===== src/rtl/force_wb_arbiter.sv =====
// Buffers per-accumulator force results in small FIFOs and drains them through
// one round-robin arbitrated valid/ready writeback port, with round tracking.
module force_wb_arbiter #(
    parameter int NUM_ACC           = 7,
    parameter int DATA_WIDTH        = 32,
    parameter int PARTICLE_ID_WIDTH = 20,
    parameter int CELL_ID_WIDTH     = 3,
    parameter int ID_WIDTH          = 3*CELL_ID_WIDTH+PARTICLE_ID_WIDTH,
    parameter int FIFO_DEPTH        = 4
) (
    input  logic                            clk,
    input  logic                            rst_n,
    input  logic [NUM_ACC-1:0]              in_valid,
    input  logic [NUM_ACC*ID_WIDTH-1:0]     in_particle_id,
    input  logic [NUM_ACC*DATA_WIDTH-1:0]   in_force_x,
    input  logic [NUM_ACC*DATA_WIDTH-1:0]   in_force_y,
    input  logic [NUM_ACC*DATA_WIDTH-1:0]   in_force_z,
    input  logic [NUM_ACC-1:0]              in_start_wb,
    output logic                            out_valid,
    input  logic                            out_ready,
    output logic [ID_WIDTH-1:0]             out_particle_id,
    output logic [DATA_WIDTH-1:0]           out_force_x,
    output logic [DATA_WIDTH-1:0]           out_force_y,
    output logic [DATA_WIDTH-1:0]           out_force_z,
    output logic [2:0]                      out_src,
    output logic                            busy,
    output logic                            round_done,
    output logic [NUM_ACC-1:0]              overflow_err
);
    localparam int ENTRY_W = ID_WIDTH + 3*DATA_WIDTH;
    localparam int AW      = $clog2(FIFO_DEPTH);

    logic [ENTRY_W-1:0]                 mem_q [NUM_ACC][FIFO_DEPTH];
    logic [NUM_ACC-1:0][AW:0]           wr_ptr_q, rd_ptr_q;
    logic [NUM_ACC-1:0][ENTRY_W-1:0]    in_entry;
    logic [NUM_ACC-1:0]                 empty, full, push, pop, drop;
    logic [NUM_ACC-1:0]                 overflow_q;

    logic                               load, grant_vld;
    logic [2:0]                         grant_idx;
    logic [ENTRY_W-1:0]                 head;

    logic                               out_valid_q, out_valid_d;
    logic [2:0]                         out_src_q, out_src_d;
    logic [ENTRY_W-1:0]                 out_data_q, out_data_d;
    logic [2:0]                         ptr_q, ptr_d;
    logic                               round_active_q, round_active_d;
    logic                               round_done_q, round_done_d;

    // FIFO status; the extra pointer bit distinguishes full from empty
    always_comb begin
        for (int i = 0; i < NUM_ACC; i++) begin
            empty[i]    = (wr_ptr_q[i] == rd_ptr_q[i]);
            full[i]     = (wr_ptr_q[i][AW] != rd_ptr_q[i][AW]) &&
                          (wr_ptr_q[i][AW-1:0] == rd_ptr_q[i][AW-1:0]);
            in_entry[i] = {in_particle_id[i*ID_WIDTH +: ID_WIDTH],
                           in_force_x[i*DATA_WIDTH +: DATA_WIDTH],
                           in_force_y[i*DATA_WIDTH +: DATA_WIDTH],
                           in_force_z[i*DATA_WIDTH +: DATA_WIDTH]};
        end
    end

    assign load = !out_valid_q || out_ready;

    // Descending scan so the closest non-empty FIFO above the pointer wins last
    always_comb begin
        logic [3:0] sum;
        grant_vld = 1'b0;
        grant_idx = '0;
        sum       = '0;
        for (int k = NUM_ACC-1; k >= 0; k--) begin
            sum = {1'b0, ptr_q} + 4'(k);
            if (sum >= 4'(NUM_ACC))
                sum = sum - 4'(NUM_ACC);
            if (!empty[sum[2:0]]) begin
                grant_vld = 1'b1;
                grant_idx = sum[2:0];
            end
        end
    end

    assign head = mem_q[grant_idx][rd_ptr_q[grant_idx][AW-1:0]];

    // A full FIFO still accepts a write when it is popped in the same cycle
    always_comb begin
        for (int i = 0; i < NUM_ACC; i++) begin
            pop[i]  = load && grant_vld && (grant_idx == 3'(i));
            push[i] = in_valid[i] && (!full[i] || pop[i]);
            drop[i] = in_valid[i] && full[i] && !pop[i];
        end
    end

    always_ff @(posedge clk) begin
        for (int i = 0; i < NUM_ACC; i++)
            if (push[i])
                mem_q[i][wr_ptr_q[i][AW-1:0]] <= in_entry[i];
    end

    always_ff @(posedge clk or negedge rst_n) begin
        if (!rst_n) begin
            wr_ptr_q   <= '0;
            rd_ptr_q   <= '0;
            overflow_q <= '0;
        end else begin
            for (int i = 0; i < NUM_ACC; i++) begin
                if (push[i]) wr_ptr_q[i] <= wr_ptr_q[i] + (AW+1)'(1);
                if (pop[i])  rd_ptr_q[i] <= rd_ptr_q[i] + (AW+1)'(1);
                if (drop[i]) overflow_q[i] <= 1'b1;
            end
        end
    end

    always_comb begin
        out_valid_d    = out_valid_q;
        out_src_d      = out_src_q;
        out_data_d     = out_data_q;
        ptr_d          = ptr_q;
        if (load) begin
            out_valid_d = grant_vld;
            if (grant_vld) begin
                out_src_d  = grant_idx;
                out_data_d = head;
                ptr_d      = (grant_idx == 3'(NUM_ACC-1)) ? 3'd0 : grant_idx + 3'd1;
            end
        end
        // Round closes only when nothing is buffered, presented or arriving
        round_done_d   = round_active_q && (&empty) && !out_valid_q &&
                         !(|in_valid) && !(|in_start_wb);
        round_active_d = round_active_q;
        if (|in_start_wb)
            round_active_d = 1'b1;
        else if (round_done_d)
            round_active_d = 1'b0;
    end

    always_ff @(posedge clk or negedge rst_n) begin
        if (!rst_n) begin
            out_valid_q    <= 1'b0;
            out_src_q      <= '0;
            out_data_q     <= '0;
            ptr_q          <= '0;
            round_active_q <= 1'b0;
            round_done_q   <= 1'b0;
        end else begin
            out_valid_q    <= out_valid_d;
            out_src_q      <= out_src_d;
            out_data_q     <= out_data_d;
            ptr_q          <= ptr_d;
            round_active_q <= round_active_d;
            round_done_q   <= round_done_d;
        end
    end

    assign out_valid       = out_valid_q;
    assign out_src         = out_src_q;
    assign out_particle_id = out_data_q[ENTRY_W-1 -: ID_WIDTH];
    assign out_force_x     = out_data_q[3*DATA_WIDTH-1 -: DATA_WIDTH];
    assign out_force_y     = out_data_q[2*DATA_WIDTH-1 -: DATA_WIDTH];
    assign out_force_z     = out_data_q[DATA_WIDTH-1:0];
    assign busy            = !(&empty) || out_valid_q;
    assign round_done      = round_done_q;
    assign overflow_err    = overflow_q;

endmodule


===== config.mk =====
export PLATFORM = ihp-sg13g2
export DESIGN_NAME = force_wb_arbiter
export DESIGN_NICKNAME = d
export VERILOG_FILES = /design/src/rtl/force_wb_arbiter.sv
export SDC_FILE = /design/constraint.sdc
export NUM_CORES = 2
export LEC_CHECK = 0
export BUFFER_PORTS_ARGS = -buffer_cell sg13g2_buf_1
export CORE_MARGIN = 20
export CORE_UTILIZATION = 55
export CTS_CLUSTER_DIAMETER = 100
export DETAILED_ROUTE_END_ITERATION = 16
export HOLD_SLACK_MARGIN = 0.03
export PLACE_DENSITY = 0.74
export SYNTH_ARGS = -nofsm -noshare
export SYNTH_HDL_FRONTEND = slang
export SYNTH_SLANG_ARGS = --single-unit

===== constraint.sdc =====
create_clock -name clk -period 7.4 [get_ports clk]
set_clock_uncertainty 0.05 [all_clocks]
set_input_delay 0.37 -clock clk [delete_from_list [all_inputs] [get_ports clk]]
set_output_delay 0.37 -clock clk [all_outputs]
set_load 0.01 [all_outputs]

==> impl_metrics.py <==
metrics = {
    "yosys": {
        "synth_area_mm2": 0.321,
        "synth.area.top_cells": "dfrbpq_1, mux2_1, mux4_1",
        "ys_types": 41,
        "synth_top_area_share": 0.562,
        "ys_warn_count": 2,
        "yosysSeqAreaShare": 0.562,
        "yosys.area_share.simple": 0.0288,
        "synth_compound_area_frac": 0.0265,
        "avgSynthCellArea_um2": 26.1,
        "synth_top_area_cell": "dfrbpq_1",
        "muxShareOfSynthArea": 0.307,
        "synth-seq-cells": 3683,
        "synth_ff_type": "dfrbpq_1",
        "synth_comb_area_leader": "multiplexers",
        "synthCells": 12300,
        "synthXorXnorAreaFrac": 0.00285,
    },
    "timing": {
        "fanout_violations": 4,
        "hold_viol_final": 0,
        "min_period_over_period": 0.823,
        "setup_ws_ns": 1.31,
        "setup_viol": 0,
        "timing.final.max_slew_violations": 0,
        "rsz0062_at_grt": "false",
        "period_needed_ns": 6.09,
        "setup_tns_ns": 0,
        "worstMarginPinSlew_ns": 1.68,
        "whs_ns": 0.233,
        "fmax_ghz": 0.164,
        "slew_headroom": 0.331,
    },
    "detailed_routing": {
        "vias": 114000,
        "wire_per_inst_um": 48.0,
        "drt_iter0_drc": 7252,
        "ant_nets": 0,
        "drc_errors": 0,
        "routed_wl_um": 857000,
        "drtPass1Iterations": 5,
        "via_per_inst": 6.39,
    },
    "global_route": {
        "grt_usage": 0.165,
        "grt_max_degree": 17,
        "grt_pass1_wl_um": 1160000,
        "grt_pass1_vias": 120000,
        "antenna_found_initial": 123,
        "overflow": 0,
    },
    "clock_network": {
        "cts_tree": "built",
        "clock_latency_ns": 0.57,
        "cts_sinks": 3683,
        "cts_buffer_depth": 5,
        "htree_levels": 7,
        "clk_pin_slew_worst_paths_ns": 0.03,
        "numCtsBuffers": 661,
        "root_buffer": "buf_16",
    },
    "layout": {
        "layout.nets": 18700,
        "fillers": 24200,
        "fin_util": 0.668,
        "drive_gt1_frac": 0.0461,
        "syn2layout_area_growth_pct": 20.9,
    },
    "place": {
        "place.gp.congestion": 0.549,
        "dp_hpwl_um": 662000,
        "io_buffer_count": 1029,
        "place_ws_ns": 1.52,
    },
    "floorplanning": {
        "tap-cell-count": 0,
        "core-area_mm2": 0.580,
        "start_util": 0.553,
        "num_io_pins": 1030,
        "core.rowCount": 201,
        "dieWidth_um": 804,
        "die_h_um": 804,
        "dieArea_mm2": 0.646,
    },
    "worst_setup_path": {
        "crit_required_ns": 7.77,
        "cp_max_fo": 8,
        "worst_setup_path_end_kind": "flip-flop",
        "critPathLaunchType": "flip-flop",
        "criticalPathCategory": "reg -> reg",
        "cp.arrival_ns": 6.47,
    },
    "status": {
        "run_status": "finished with violations",
        "violations": "max-fanout violations",
    },
    "worst_hold_path": {
        "hp-class": "reg -> reg",
    },
    "job": {
        "maxCapViolations": 0,
    },
}
## cell type report
cell class | instances | area, µm² | share of cell area
flip-flops and latches | 3683 | 180000 | 0.465
clock inverters | 7 | 56.2 | 0.000145
clock buffers | 713 | 32300 | 0.0832
inverters | 204 | 1110 | 0.00287
multi-input cells | 6559 | 117000 | 0.302
diodes | 17 | 92.5 | 0.000239
repair buffers | 3191 | 31400 | 0.0810
tie cells | 3500 | 25400 | 0.0655
## layer usage
| metal | global-route usage | wire, µm | part of all wire |
|---|---|---|---|
| Metal2 | 0.365 | 405000 | 0.47 |
| Metal3 | 0.293 | 415000 | 0.48 |
| Metal4 | 0.00636 | 33800 | 0.039 |
| Metal5 | 0.000962 | 3230 | 0.0038 |
## synth_stat cells (65+ instances only)
cell type,count
buf_1,1016
nand2b_1,72
nand2_1,126
buf_8,268
nand3_1,109
buf_4,223
mux4_1,644
buf_16,65
and2_1,204
mux2_1,4072
dfrbpq_1,3683
a221oi_1,101
a22oi_1,318
nor4_1,74
a21o_1,183
nor2_1,225
nor3_1,98
buf_2,262
inv_1,202
a21oi_1,83
## path summary, 6_finish.rpt
kind | from | end | slack, ns | cells after the start
min in group asynchronous | rst_n | out_data_q[19] | 0.50 | 1
hold / removal | overflow_err[5] | overflow_err[5] | 0.23 | 1
max in group asynchronous | rst_n | out_data_q[95] | 5.23 | 5
hold reg to reg | overflow_err[5] | overflow_err[5] | 0.23 | 1
setup reg to reg | wr_ptr_q[19] | mem_q[5][316] | 1.31 | 17
setup / recovery | wr_ptr_q[19] | mem_q[5][316] | 1.31 | 17
## cell families (layout without fill, tap and decap cells)
group | Yosys count | after routing
mux | 4716 | 4716
simple gates | 1039 | 1039
flops | 3683 | 3683
compound gates | 741 | 741
xor+xnor | 63 | 63
buf+inv | 2038 | 4115
other cells | 1 | 3517
## state kept, by name, summed over array words and instances (netlist names)
name,count
out_valid,1
round_done,1
rd_ptr_q,21
overflow_err,7
mem_q,3500
out_src,3
ptr_q,3
wr_ptr_q,21
out_data_q,125
round_active_q,1
## critical path: stages (launching register included)
cell and delay [ns]:
dfrbpq_1 0.23, xnor2_1 0.17, nand3_1 0.33, and2_1 0.18
a221oi_1 0.33, a21oi_1 0.14, o21ai_1 0.14, a21oi_1 0.20
nor4_1 0.31, buf_1 0.31, a21oi_1 0.37, nor2b_1 0.47
nand2_1 0.19, nor2_1 1.18, buf_4 0.50, buf_2 0.19
buf_1 0.40, mux2_1 0.25
## through the flow
stage	instance area, µm²	instances
finish	388000	17900
global route	388000	17900
CTS	388000	17900
detailed placement	341000	16300
global placement	341000	16300
floorplan	346000	15800
## cell usage in the layout (no fill, tap or decap), types with 126 or more instances in the layout
cell type	synthesis	routed
nand2_1	126	126
dfrbpq_1	3683	3683
and2_1	204	204
a21o_1	183	183
buf_16	65	709
mux4_1	644	644
mux2_1	4072	4072
dlygate4sd3_1	0	886
tiehi	1	3500
inv_1	202	205
a22oi_1	318	318
nor2_1	225	225
buf_1	1016	2219
## what timing repair did
item | CTS | global route
gates resized for setup | 0 | 0
setup buffers | 0 | 0
hold buffers | 886 | 0
hold endpoints to repair | 3516 | 0
Power is not shown: default switching activity piles up to over one toggle a cycle in this logic, so the estimate is an artifact.
